===== src/rtl/shaped_pulse_peak_detector_if.sv =====
// Event read-out bundle of the shaped pulse peak detector.
// Ports: out_valid/out_ready handshake plus the head event fields
//   (out_amp, out_ts, out_width, out_flags); master drives, slave consumes.
interface shaped_pulse_peak_detector_if #(
  parameter int DATA_W = 16,
  parameter int TS_W   = 32
);
  logic              out_valid;
  logic              out_ready;
  logic [DATA_W-1:0] out_amp;
  logic [TS_W-1:0]   out_ts;
  logic [7:0]        out_width;
  logic [1:0]        out_flags;

  modport master (
    output out_valid, out_amp, out_ts, out_width, out_flags,
    input  out_ready
  );

  modport slave (
    input  out_valid, out_amp, out_ts, out_width, out_flags,
    output out_ready
  );
endinterface


===== src/rtl/shaped_pulse_peak_detector.sv =====
// Shaped pulse peak detector: thresholds the trapezoidal filter output,
// measures peak amplitude / peak timestamp / width of each pulse and queues
// one event record per pulse.
// Ports: clk, reset (sync, active-high), in_data, threshold (signed samples),
//   evt (event read-out interface, master), drop_cnt (events lost to full FIFO).

// Generic synchronous FIFO, first-word-fall-through, head read straight from storage.
// Latency: a written word is visible at rd_dat/rd_vld on the cycle after the write.
// Backpressure: wr_rdy drops when full unless a read frees a slot in the same cycle.
module sync_fifo #(
  parameter int WIDTH = 8,
  parameter int DEPTH = 4
) (
  input  logic             clk,
  input  logic             reset,
  input  logic             wr_vld,
  input  logic [WIDTH-1:0] wr_dat,
  output logic             wr_rdy,
  output logic             rd_vld,
  output logic [WIDTH-1:0] rd_dat,
  input  logic             rd_rdy
);
  localparam int AW = $clog2(DEPTH);
  localparam logic [AW:0] FULL_CNT = (AW+1)'(DEPTH);

  logic [WIDTH-1:0] mem [DEPTH];
  logic [AW-1:0]    wr_ptr;
  logic [AW-1:0]    rd_ptr;
  logic [AW:0]      count;
  logic             do_wr;
  logic             do_rd;

  assign rd_vld = (count != '0);
  assign do_rd  = rd_vld && rd_rdy;
  // A read in the same cycle frees the slot the write needs.
  assign wr_rdy = (count != FULL_CNT) || do_rd;
  assign do_wr  = wr_vld && wr_rdy;
  assign rd_dat = mem[rd_ptr];

  always_ff @(posedge clk) begin
    if (reset) begin
      wr_ptr <= '0;
      rd_ptr <= '0;
      count  <= '0;
      // Cleared so the head fields read zero out of reset.
      for (int i = 0; i < DEPTH; i++) mem[i] <= '0;
    end else begin
      if (do_wr) begin
        mem[wr_ptr] <= wr_dat;
        wr_ptr      <= wr_ptr + 1'b1;
      end
      if (do_rd) rd_ptr <= rd_ptr + 1'b1;
      case ({do_wr, do_rd})
        2'b10:   count <= count + 1'b1;
        2'b01:   count <= count - 1'b1;
        default: count <= count;
      endcase
    end
  end
endmodule

// Pulse detector FSM plus event queue for the shaped filter stream.
// Latency: event is visible at the interface 1 cycle after the terminating sample.
// Backpressure: input is never stalled; events arriving at a full queue are counted and dropped.
module shaped_pulse_peak_detector #(
  parameter int DATA_W     = 16,
  parameter int TS_W       = 32,
  parameter int MAX_WIDTH  = 64,
  parameter int DEADTIME   = 8,
  parameter int FIFO_DEPTH = 4
) (
  input  logic                         clk,
  input  logic                         reset,
  input  logic [DATA_W-1:0]            in_data,
  input  logic [DATA_W-1:0]            threshold,
  shaped_pulse_peak_detector_if.master evt,
  output logic [15:0]                  drop_cnt
);
  localparam int DCW = (DEADTIME > 1) ? $clog2(DEADTIME) : 1;
  localparam logic [DCW-1:0] DEAD_LAST = DCW'(DEADTIME - 1);

  typedef enum logic [1:0] {IDLE, PULSE, WAIT_LOW, DEAD} state_t;

  typedef struct packed {
    logic [1:0]        flags;   // bit1 overflow, bit0 pileup
    logic [7:0]        width;
    logic [TS_W-1:0]   ts;
    logic [DATA_W-1:0] amp;
  } event_t;

  state_t                    state_q, state_d;
  logic [TS_W-1:0]           ts_q;
  logic signed [DATA_W-1:0]  amp_q, amp_d;
  logic signed [DATA_W-1:0]  prev_q, prev_d;
  logic [TS_W-1:0]           peak_ts_q, peak_ts_d;
  logic [7:0]                width_q, width_d;
  logic                      pileup_q, pileup_d;
  logic                      falling_q, falling_d;
  logic [DCW-1:0]            dead_q, dead_d;

  logic signed [DATA_W-1:0]  sample;
  logic signed [DATA_W-1:0]  thr;
  logic                      above;
  logic                      ev_vld;
  logic                      ev_ovf;
  event_t                    ev_dat;
  logic                      ev_rdy;
  event_t                    head_dat;
  logic                      head_vld;

  assign sample = $signed(in_data);
  assign thr    = $signed(threshold);
  assign above  = (sample > thr);

  always_ff @(posedge clk) begin
    if (reset) begin
      state_q   <= IDLE;
      ts_q      <= '0;
      amp_q     <= '0;
      prev_q    <= '0;
      peak_ts_q <= '0;
      width_q   <= '0;
      pileup_q  <= 1'b0;
      falling_q <= 1'b0;
      dead_q    <= '0;
    end else begin
      state_q   <= state_d;
      ts_q      <= ts_q + 1'b1;
      amp_q     <= amp_d;
      prev_q    <= prev_d;
      peak_ts_q <= peak_ts_d;
      width_q   <= width_d;
      pileup_q  <= pileup_d;
      falling_q <= falling_d;
      dead_q    <= dead_d;
    end
  end

  always_comb begin
    state_d   = state_q;
    amp_d     = amp_q;
    prev_d    = prev_q;
    peak_ts_d = peak_ts_q;
    width_d   = width_q;
    pileup_d  = pileup_q;
    falling_d = falling_q;
    dead_d    = dead_q;
    ev_vld    = 1'b0;
    ev_ovf    = 1'b0;

    case (state_q)
      IDLE: begin
        if (above) begin
          state_d   = PULSE;
          amp_d     = sample;
          prev_d    = sample;
          peak_ts_d = ts_q;
          width_d   = 8'd1;
          pileup_d  = 1'b0;
          falling_d = 1'b0;
        end
      end

      PULSE: begin
        if (above) begin
          width_d = (width_q == 8'hFF) ? width_q : width_q + 8'd1;
          // Strict compare keeps the first sample of a flat top as the peak.
          if (sample > amp_q) begin
            amp_d     = sample;
            peak_ts_d = ts_q;
          end
          if (sample < prev_q) falling_d = 1'b1;
          // A rise after the pulse has started falling means a second pulse rode in.
          if (falling_q && (sample > prev_q)) pileup_d = 1'b1;
          prev_d = sample;
          if ({24'd0, width_d} == 32'(MAX_WIDTH)) begin
            ev_vld  = 1'b1;
            ev_ovf  = 1'b1;
            state_d = WAIT_LOW;
          end
        end else begin
          // Terminating sample is not counted in the width.
          ev_vld  = 1'b1;
          state_d = DEAD;
          dead_d  = '0;
        end
      end

      WAIT_LOW: begin
        if (!above) begin
          state_d = DEAD;
          dead_d  = '0;
        end
      end

      DEAD: begin
        if (dead_q == DEAD_LAST) state_d = IDLE;
        else                     dead_d  = dead_q + 1'b1;
      end

      default: state_d = IDLE;
    endcase
  end

  // Built from the next-state values so an overflow push includes the final sample.
  always_comb begin
    ev_dat       = '0;
    ev_dat.amp   = amp_d;
    ev_dat.ts    = peak_ts_d;
    ev_dat.width = width_d;
    ev_dat.flags = {ev_ovf, pileup_d};
  end

  sync_fifo #(
    .WIDTH ($bits(event_t)),
    .DEPTH (FIFO_DEPTH)
  ) u_fifo (
    .clk    (clk),
    .reset  (reset),
    .wr_vld (ev_vld),
    .wr_dat (ev_dat),
    .wr_rdy (ev_rdy),
    .rd_vld (head_vld),
    .rd_dat (head_dat),
    .rd_rdy (evt.out_ready)
  );

  always_ff @(posedge clk) begin
    if (reset) begin
      drop_cnt <= '0;
    end else if (ev_vld && !ev_rdy && (drop_cnt != 16'hFFFF)) begin
      drop_cnt <= drop_cnt + 16'd1;
    end
  end

  assign evt.out_valid = head_vld;
  assign evt.out_amp   = head_dat.amp;
  assign evt.out_ts    = head_dat.ts;
  assign evt.out_width = head_dat.width;
  assign evt.out_flags = head_dat.flags;
endmodule


===== src/flat_wrapper.sv =====
// flat-port wrapper written by rule: the top's interface ports become plain ports
module shaped_pulse_peak_detector_flat 
#(
  parameter int DATA_W     = 16,
  parameter int TS_W       = 32,
  parameter int MAX_WIDTH  = 64,
  parameter int DEADTIME   = 8,
  parameter int FIFO_DEPTH = 4
)
  (clk, reset, in_data, threshold, drop_cnt, evt_out_valid, evt_out_amp, evt_out_ts, evt_out_width, evt_out_flags, evt_out_ready);
  shaped_pulse_peak_detector_if #(.DATA_W(DATA_W), .TS_W(TS_W)) evt_i ();
  input  logic clk;
  input  logic reset;
  input  logic [DATA_W-1:0] in_data;
  input  logic [DATA_W-1:0] threshold;
  output logic [15:0] drop_cnt;
  output wire logic [$bits(evt_i.out_valid)-1:0] evt_out_valid;
  output wire logic [$bits(evt_i.out_amp)-1:0] evt_out_amp;
  output wire logic [$bits(evt_i.out_ts)-1:0] evt_out_ts;
  output wire logic [$bits(evt_i.out_width)-1:0] evt_out_width;
  output wire logic [$bits(evt_i.out_flags)-1:0] evt_out_flags;
  input wire logic [$bits(evt_i.out_ready)-1:0] evt_out_ready;
  assign evt_out_valid = evt_i.out_valid;
  assign evt_out_amp = evt_i.out_amp;
  assign evt_out_ts = evt_i.out_ts;
  assign evt_out_width = evt_i.out_width;
  assign evt_out_flags = evt_i.out_flags;
  assign evt_i.out_ready = evt_out_ready;
  shaped_pulse_peak_detector #(.DATA_W(DATA_W), .TS_W(TS_W), .MAX_WIDTH(MAX_WIDTH), .DEADTIME(DEADTIME), .FIFO_DEPTH(FIFO_DEPTH)) u_core (.clk(clk), .reset(reset), .in_data(in_data), .threshold(threshold), .evt(evt_i), .drop_cnt(drop_cnt));
endmodule

===== config.mk =====
export PLATFORM = ihp-sg13g2
export DESIGN_NAME = shaped_pulse_peak_detector_flat
export DESIGN_NICKNAME = d
export VERILOG_FILES = /design/src/rtl/shaped_pulse_peak_detector_if.sv /design/src/rtl/shaped_pulse_peak_detector.sv /design/src/flat_wrapper.sv
export SDC_FILE = /design/constraint.sdc
export NUM_CORES = 1
export LEC_CHECK = 0
export BUFFER_PORTS_ARGS = -buffer_cell sg13g2_buf_1
export CORE_UTILIZATION = 50
export CTS_BUF_LIST = sg13g2_buf_8
export DETAILED_ROUTE_END_ITERATION = 8
export GPL_TIMING_DRIVEN = 1
export MAX_ROUTING_LAYER = Metal4
export PLACE_DENSITY = 0.78
export SLEW_MARGIN = 5
export SYNTH_ARGS = -nofsm -noshare
export SYNTH_HDL_FRONTEND = slang
export SYNTH_HIERARCHICAL = 1
export SYNTH_SLANG_ARGS = --single-unit

===== constraint.sdc =====
create_clock -name clk -period 5.98 [get_ports clk]
set_clock_uncertainty 0.15 [all_clocks]
set_input_delay 0.897 -clock clk [delete_from_list [all_inputs] [get_ports clk]]
set_output_delay 0.897 -clock clk [all_outputs]
set_load 0.1 [all_outputs]

==> summary.md, run 1 <==
The proportion of power drawn by the clock network was 25.4%; the maximum fanout along the worst path was 8. Number of antenna violations at the first check in global routing: 0. No sink is reached through more buffers than the 3 on the longest clock path.

The run gives 2.054 ns as the post-route worst setup slack. The layout has 3942 filler cells. Synthesis inferred 368 register bits. The kind of start point of the critical path was a primary input. The number of gates resized after CTS was 0. Of the total power, registers draw 65.8%.

The setup check on the worst reg-to-reg path leaves a slack of 2.83 ns. Layout cell share with drive strength beyond 1: 3.202%. In this run the number of H-tree levels came out at 3. The total negative setup slack was 0 ns. Setup repair after global routing left no endpoint under its margin. For this run, the number of Yosys warnings is 5. The run gives 6.00 ns as the endpoint required time on the critical path. The total count of max-transition violations in the final report came out at 0. Post-CTS timing repair inserted 0 buffers for setup. The routing usage on Metal2 is 22.60%.

For the standby leakage power, the log shows 2186 nW. The origin of the worst min-delay path was u_core/falling_q$_SDFFE_PP0P_. The logs give 5 for the total iterations of the first detailed-routing run and 0 for the total global routing overflow.

The layer flagged by global routing as most heavily used is Metal2. The x dimension of the die was 307.5 um. The initial DRC count was 680; the number of rows created at floorplan was 71.

The library cells used most frequently in the layout, excluding fill and tap cells, are sg13g2_nand2_1, sg13g2_dfrbpq_1, sg13g2_tiehi, sg13g2_buf_1, sg13g2_nor2b_1. The cts-stage hold buffer count is 0, and the number of design rule violations left after detail routing is 0. In this run, CTS created clock tree buffers numbering 55. The cell count after placement is 2535.

In the finished design, the share of the clock period the worst path needs comes to 65.65%. The tools report the placer congestion estimate as 0.6384. Relative to the synthesized area, the layout overhead comes to 9.919%. The synthesized netlist occupies a cell area of 0.03712 mm^2. After clock tree synthesis, the clock-pin slew on the worst setup and hold paths is 0.03 ns. In this run the tool buffered the top-level ports with 109 buffer cells. The logs give 3.95 ns for the signal arrival time at the worst endpoint and 0.09453 mm^2 for the total die area.

The tree is rooted in a sg13g2_buf_8. The count of cells along the worst register-to-register path is 15, and the power per cell area is 126.6 mW/mm^2. The commonest non-fill, non-tap cell in the layout is sg13g2_nand2_1. The logs give 0 for the max-fanout violation count and 9 for the maximum number of pins on one net before global-route repair. Summed over all nets, the half-perimeter wirelength after detailed placement is 50900 um. The setup violation total in the final timing report is 0, and the worst hold slack is 0.1413 ns. For the tap cell instance count, the log shows 0.

The flow ran to the end, and the final reports show no timing, DRC or antenna violations. The logs give 0.1885% for the global routing usage on Metal4 and 0.07304 mm^2 for the core footprint. By startpoint and endpoint, the worst setup path is classified as primary input to flip-flop. The endpoint identified for the worst register-to-register timing path is u_core/u_fifo/mem[1][1]$_SDFFCE_PN0P_. Combinational logic is responsible for 8.8% of the overall power.

Synthesis produced 2048 cells. The startpoint identified for the worst register-to-register timing path is u_core/width_q[0]$_SDFF_PP0_. Internal power comes to 0.004288 W. Dividing the detail-routed wire length by the instance count gives 25.58 um.

The worst hold path passes through 2 cells. The shortest period the worst path allows came out at 3.926 ns. The tools report the insertion delay to the later sink of the worst-skew pair as 0.30 ns.

The initial utilization of the core area, before any placement, comes to 50.81%. Across the run, the number of max-cap violations was 0. The antenna diode count is 0, and the fraction of Metal3 tracks used by global routing is 14.30%. For this run, the post-layout net count is 2627. Class of the most critical hold timing path: flip-flop to flip-flop. Synthesis instantiated 42 different standard cells from the library. Global routing used 12.51% of the available tracks. The average instance area after synthesis is 18.12 um^2. Hold violation count in the final report: 0. The detail route stage leaves a number of antenna-violating nets equal to 0. The die is 307.5 um tall. The clock sink total is 368.

The register area share after synthesis was 48.57%; the total routed wirelength was 66310 um. For this run, the top clock speed supported by timing is 254.7 MHz. The post-placement worst setup slack is 1.755 ns.

In the routed layout, each cell is associated on average with a via count of 5.847. The via count was 15160; the worst-case headroom to the max-slew limit was 81.43%. The switching portion of total power came out at 16.96%. During I/O placement, the number of pins put on the boundary was 110. The count of cells in the finished layout, fillers not included, comes to 2592.

The first global-routing pass estimated 105200 um of wire. For the worst vdd rail ir drop, the log shows 2.624 mV. TritonCTS built the clock tree.

The end of the worst hold path was u_core/falling_q$_SDFFE_PP0P_. In this run the power spent charging and discharging nets is 0.0008763 W. The tools report the sort of element at the end of the critical path as a flip-flop.

The via count of the first global-routing pass is 15760. For the pin with the worst max-slew slack, the measured transition is 0.4656 ns.
## worst max path at each step
stage / end / slack (ns) / start
after floorplan: u_core/u_fifo/mem[0][3]$_SDFFCE_PN0P_ / 3.13 / in_data[11]
after global placement: u_core/u_fifo/mem[1][12]$_SDFFCE_PN0P_ / 2.01 / in_data[2]
after detailed placement: u_core/u_fifo/mem[1][9]$_SDFFCE_PN0P_ / 1.76 / in_data[2]
after CTS: u_core/u_fifo/mem[1][1]$_SDFFCE_PN0P_ / 2.09 / in_data[2]
after global routing: u_core/u_fifo/mem[1][9]$_SDFFCE_PN0P_ / 1.80 / in_data[2]
final: u_core/u_fifo/mem[1][1]$_SDFFCE_PN0P_ / 2.05 / in_data[2]
## state kept, by name, summed over array words and instances, names as in the netlist, named ones only
signal	flops
u_core/u_fifo/mem	232
u_core/peak_ts_q	32
u_core/ts_q	32
u_core/amp_q	16
u_core/drop_cnt	16
u_core/prev_q	16
u_core/width_q	8
u_core/dead_q	3
u_core/u_fifo/count	3
u_core/state_q	2
u_core/u_fifo/rd_ptr	2
u_core/u_fifo/wr_ptr	2
u_core/falling_q	1
u_core/pileup_q	1
## power by group through the flow
stage          combinational [W]  clock, W  sequential, W
4_1_cts                 0.000452   0.00132        0.00340
5_1_grt                 0.000495   0.00141        0.00340
3_5_place_dp            0.000450         0        0.00343
6_report                0.000455   0.00131        0.00340
3_3_place_gp            0.000443         0        0.00343
2_1_floorplan           0.000436         0        0.00342
## per-stage QoR
| step | power, W | util [%] | instance area, um^2 |
|---|---|---|---|
| 2_1_floorplan | 0.003861 | - | 39770 |
| 3_3_place_gp | 0.003876 | 54.01 | 39450 |
| 3_5_place_dp | 0.003885 | 54.01 | 39450 |
| 4_1_cts | 0.005174 | 55.85 | 40800 |
| 5_1_grt | 0.005306 | 55.85 | 40800 |
| 6_report | 0.005166 | 55.85 | 40800 |
## critical path, stage by stage
cell and delay (ns):
sg13g2_buf_1 0.06, sg13g2_buf_1 0.14, sg13g2_inv_1 0.07, sg13g2_a221oi_1 0.13, sg13g2_o21ai_1 0.16, sg13g2_nand4_1 0.13, sg13g2_a221oi_1 0.37, sg13g2_nor2_1 0.25
sg13g2_nor3_1 0.27, sg13g2_buf_1 0.23, sg13g2_nand3b_1 0.16, sg13g2_a21oi_2 0.22, sg13g2_buf_1 0.24, sg13g2_buf_1 0.23, sg13g2_buf_1 0.22, sg13g2_nand2_1 0.09
sg13g2_a21oi_1 0.07
## cell families after synthesis
group	Yosys count	synth area share, %
and+or+nand+nor	880	19.98
DFF	368	48.57
AOI/OAI and AO/OA	285	7.303
muxes	236	14.70
buffers and inverters	226	7.411
xor gates and xnor gates	51	1.995
other	2	0.03911
## metal layers
layer,up-vias,wire (um)
Metal3,306,28890
Metal5,-,0
Metal4,0,1752
Metal1,7948,-
Metal2,6901,35670
## cell type report
| cell class | count | area [um^2] | area share [%] |
|---|---|---|---|
| flip-flops and latches | 368 | 18030 | 44.19 |
| multi-input cells | 1452 | 16320 | 40.01 |
| tie cells | 368 | 2671 | 6.547 |
| repair buffers | 299 | 2170 | 5.319 |
| clock buffers | 57 | 1344 | 3.296 |
| inverters | 48 | 261.3 | 0.6404 |
## cells in the mapped netlist, drive strengths merged
master  count  area [um^2]
nand2     382         2772
dfrbpq    368        18030
nor2b     235         2139
a21oi     218         1994
buf       178         2489
mux2      178         3246
nor2       86        627.8
mux4       58         2210
inv        48        261.3
o21ai      40        362.9
nand2b     34        313.9
and2       29        263.1
xor2       27        391.9
nand4      24        261.3
xnor2      24        348.4
nand3      22        199.6
nor3       20        196.0
nor4       14        206.8
or3        13        166.9
a21o       11        139.7
a221oi     11        159.7
and4        8        117.9
a22oi       5        54.24
or2         5        45.36
nand3b      4        50.80
and3        2        25.40
or4         2        29.03
tiehi       2        14.52
(Power assumes the default switching activity.)
==> run 2: changes to the inputs <==
==> constraint.sdc (replaced) <==
create_clock -name clk -period 3.95 [get_ports clk]
set_clock_uncertainty 0.15 [all_clocks]
set_input_delay 0.5925 -clock clk [delete_from_list [all_inputs] [get_ports clk]]
set_output_delay 0.5925 -clock clk [all_outputs]
set_load 0.1 [all_outputs]
==> summary.md, run 2 (synthesized netlist as in run 1, its figures left out) <==
The run finished with clean final reports. Setup slack closes at 0.6925 ns. The flop-to-flop setup slack is 1.02 ns, and the share of power burned in combinational logic is 8.9%. The ratio of final minimum period to clock period came out at 82.47%. For this design, the sink count on the clock tree is 368. Wire segments on Metal4 add up to 1611 um in the final route. The register with the most flip-flops in the final layout is u_core/u_fifo/mem.

Clock tree synthesis selected as its root buffer the cell sg13g2_buf_8. Measured on the finished design, the core utilization comes to 56.30%. After legalization and detailed placement, the total HPWL measured 49820 um. The worst pin sits at a relative slew slack of 80.50%. The sort of element at the end of the critical path is a flip-flop. After clock tree synthesis, the repair step resized 0 gates.

In the routed design, unresolved DRC markers number 0. The top cell types in the final layout, fill and taps aside, are sg13g2_nand2_1, sg13g2_dfrbpq_1, sg13g2_tiehi, sg13g2_buf_1, sg13g2_nor2b_1. The flip-flop count of the largest register, all copies and words added came out at 232. The run gives 0 as the number of antenna violations at the first check in global routing. Of the total power, the clock network draws 25.3%.

Total routed wirelength: 65170 um. After detailed placement, the design holds a cell count of 2562. Number of buffers added on ports: 109. From bottom edge to top edge, the die measures 307.5 um.

Library cell contributing the largest single delay on the critical path: sg13g2_nor3_1. The via density per instance came out at 5.791. Summing all placed instances gives a cell area of 0.03978 mm^2. Worst vdd rail ir drop: 4.144 mV.

The tools report the hold violation count in the final report as 0. The number of nets in the layout came out at 2654. The critical path goes through buf_1 > nor2b_1 > a221oi_1 > o21ai_1 > nand4_1 > a221oi_1 > nor2_1 > nor3_1 > nand3_1 > a21oi_2 > buf_8 > buf_1 > nand2_1 > a21oi_1. Summing all non-filler instances in the final layout gives an area of 0.04112 mm^2.

The tap cell instance count was 0; the via count of the first global-routing pass was 15980. The antenna diode count is 0. The number of buffers between clock root and the deepest sink came out at 3. Clock-pin slew was measured on the worst setup and hold paths at 0.03 ns. In this run the worst path has a maximum fanout of 8.

The number of CTS-inserted buffers is 55. The worst hold path belongs to the class flip-flop to flip-flop. The delay of the slowest cell on the worst path works out to 0.40 ns.

In the detailed route, the total length drawn on Metal3 is 28710 um. TritonCTS built the clock tree. The wire length of the first global-routing pass is 104400 um. The logs give 0 for the max-fanout violation count and 0.31 ns for the insertion delay to the later sink of the worst-skew pair. Setup total negative slack on the finished layout was measured at 0 ns. The run gives 0.07304 mm^2 as the core footprint.

The number of rows created at floorplan is 71. At the pin with the least slew margin, the transition time is 0.4889 ns. The total die area is 0.09453 mm^2, and the placer congestion estimate is 0.6371. The worst setup path is launched from a primary input.

Post-route antenna net violation count: 0. The per-cell routed wire length was 24.88 um. Setup violations remaining at the end of the flow were counted as 0. The total global routing overflow was 0; the signal arrival time at the worst endpoint was 3.28 ns. The number of buffers and inverters on the critical path is 3.

The floorplan step set the die width to 307.5 um. The achievable clock frequency was 307.0 MHz. The post-placement worst setup slack was 0.3667 ns. Across the run, the number of max-cap violations was 0. Entering global routing, the biggest net connects 9 pins.

The CTS H-tree depth came out at 3. Global routing used 12.35% of the available tracks. The largest registers in the layout are u_core/u_fifo/mem: 232 flops, u_core/peak_ts_q: 32 flops, u_core/ts_q: 32 flops. The tools report the number of fill cells as 3879.

Net switching is 16.91% of the power. Hold repair after CTS inserted 0 buffers. The final instance count without filler cells was 2619. For this configuration, the core starts out at a cell density of 50.81%.

The length of routed wiring on Metal2 was 34850 um; the internal power was 0.006503 W. The total iterations of the first detailed-routing run is 4. Setup repair after global routing left no endpoint under its margin. The endpoint required time on the critical path was 3.97 ns.

The standby leakage power is 2175 nW. For this design the ratio of total power to cell area is 190.4 mW/mm^2. Pin placement for this block handled 110 I/O pins. The switching power is 0.001324 W, and the via count is 15170.

Leaving out fill and tap cells, the most frequent cell in the layout is sg13g2_nand2_1. Of the total power, registers draw 65.7%. Of the cells placed in the final design, the portion with a size suffix greater than 1 is 3.933%. The shortest period the worst path allows is 3.257 ns. Kind of cell adding the most delay to the critical path: simple AND/OR/NAND/NOR gates. Compared with the post-synthesis result, the final layout area differs by 10.80%. The total count of max-transition violations in the final report is 0, and the number of buffers inserted to repair setup after CTS is 0. The worst setup path is of the primary input to flip-flop kind. After the first detailed-routing iteration, the DRC count stood at 580.
## run 2: layout make-up
class                      instances  area (um^2)  area share [%]
inverter                          48        261.3          0.6353
timing repair buffer             326         2497           6.071
tie                              368         2671           6.495
sequential                       368        18030           43.84
multi-input combinational       1452        16320           39.69
clock buffer                      57         1344           3.269
## run 2: worst paths after layout
kind | startpoint | to | depth (start not counted)
worst max register to register | u_core/width_q[0]$_SDFF_PP0_ | u_core/u_fifo/mem[3][30]$_DFFE_PP_ | 13
worst min register to register | u_core/u_fifo/mem[1][29]$_SDFFCE_PN0P_ | u_core/u_fifo/mem[1][29]$_SDFFCE_PN0P_ | 2
worst min-delay path | u_core/u_fifo/mem[1][29]$_SDFFCE_PN0P_ | u_core/u_fifo/mem[1][29]$_SDFFCE_PN0P_ | 2
worst max-delay path | in_data[0] | u_core/u_fifo/mem[3][30]$_DFFE_PP_ | 14
## run 2: metal layers
metal	vias to the layer above	part of all wire, %	track usage [%]
Metal5	-	0	-
Metal4	0	2.5	0.1212
Metal3	289	44	14.35
Metal2	6877	53	22.09
Metal1	8001	-	-
## run 2: worst min-delay path, stage by stage, from the launching register on
cell and delay, ns:
sg13g2_dfrbpq_1 0.18, sg13g2_nand2_1 0.03, sg13g2_a21oi_1 0.05
## run 2: through the flow
stage | hold WS (ns) | total power, W
floorplan | 0.1155 | 0.005845
global placement | 0.1349 | 0.005878
detailed placement | 0.1401 | 0.005892
CTS | 0.1484 | 0.007846
global route | 0.1574 | 0.008042
finish | 0.1463 | 0.007829
## run 2: power groups by stage
stage	clock network, W	registers, W	logic [W]
finish	0.00198	0.00515	0.000700
global placement	0	0.00520	0.000681
global route	0.00214	0.00515	0.000760
detailed placement	0	0.00520	0.000693
floorplan	0	0.00518	0.000660
CTS	0.00201	0.00515	0.000696
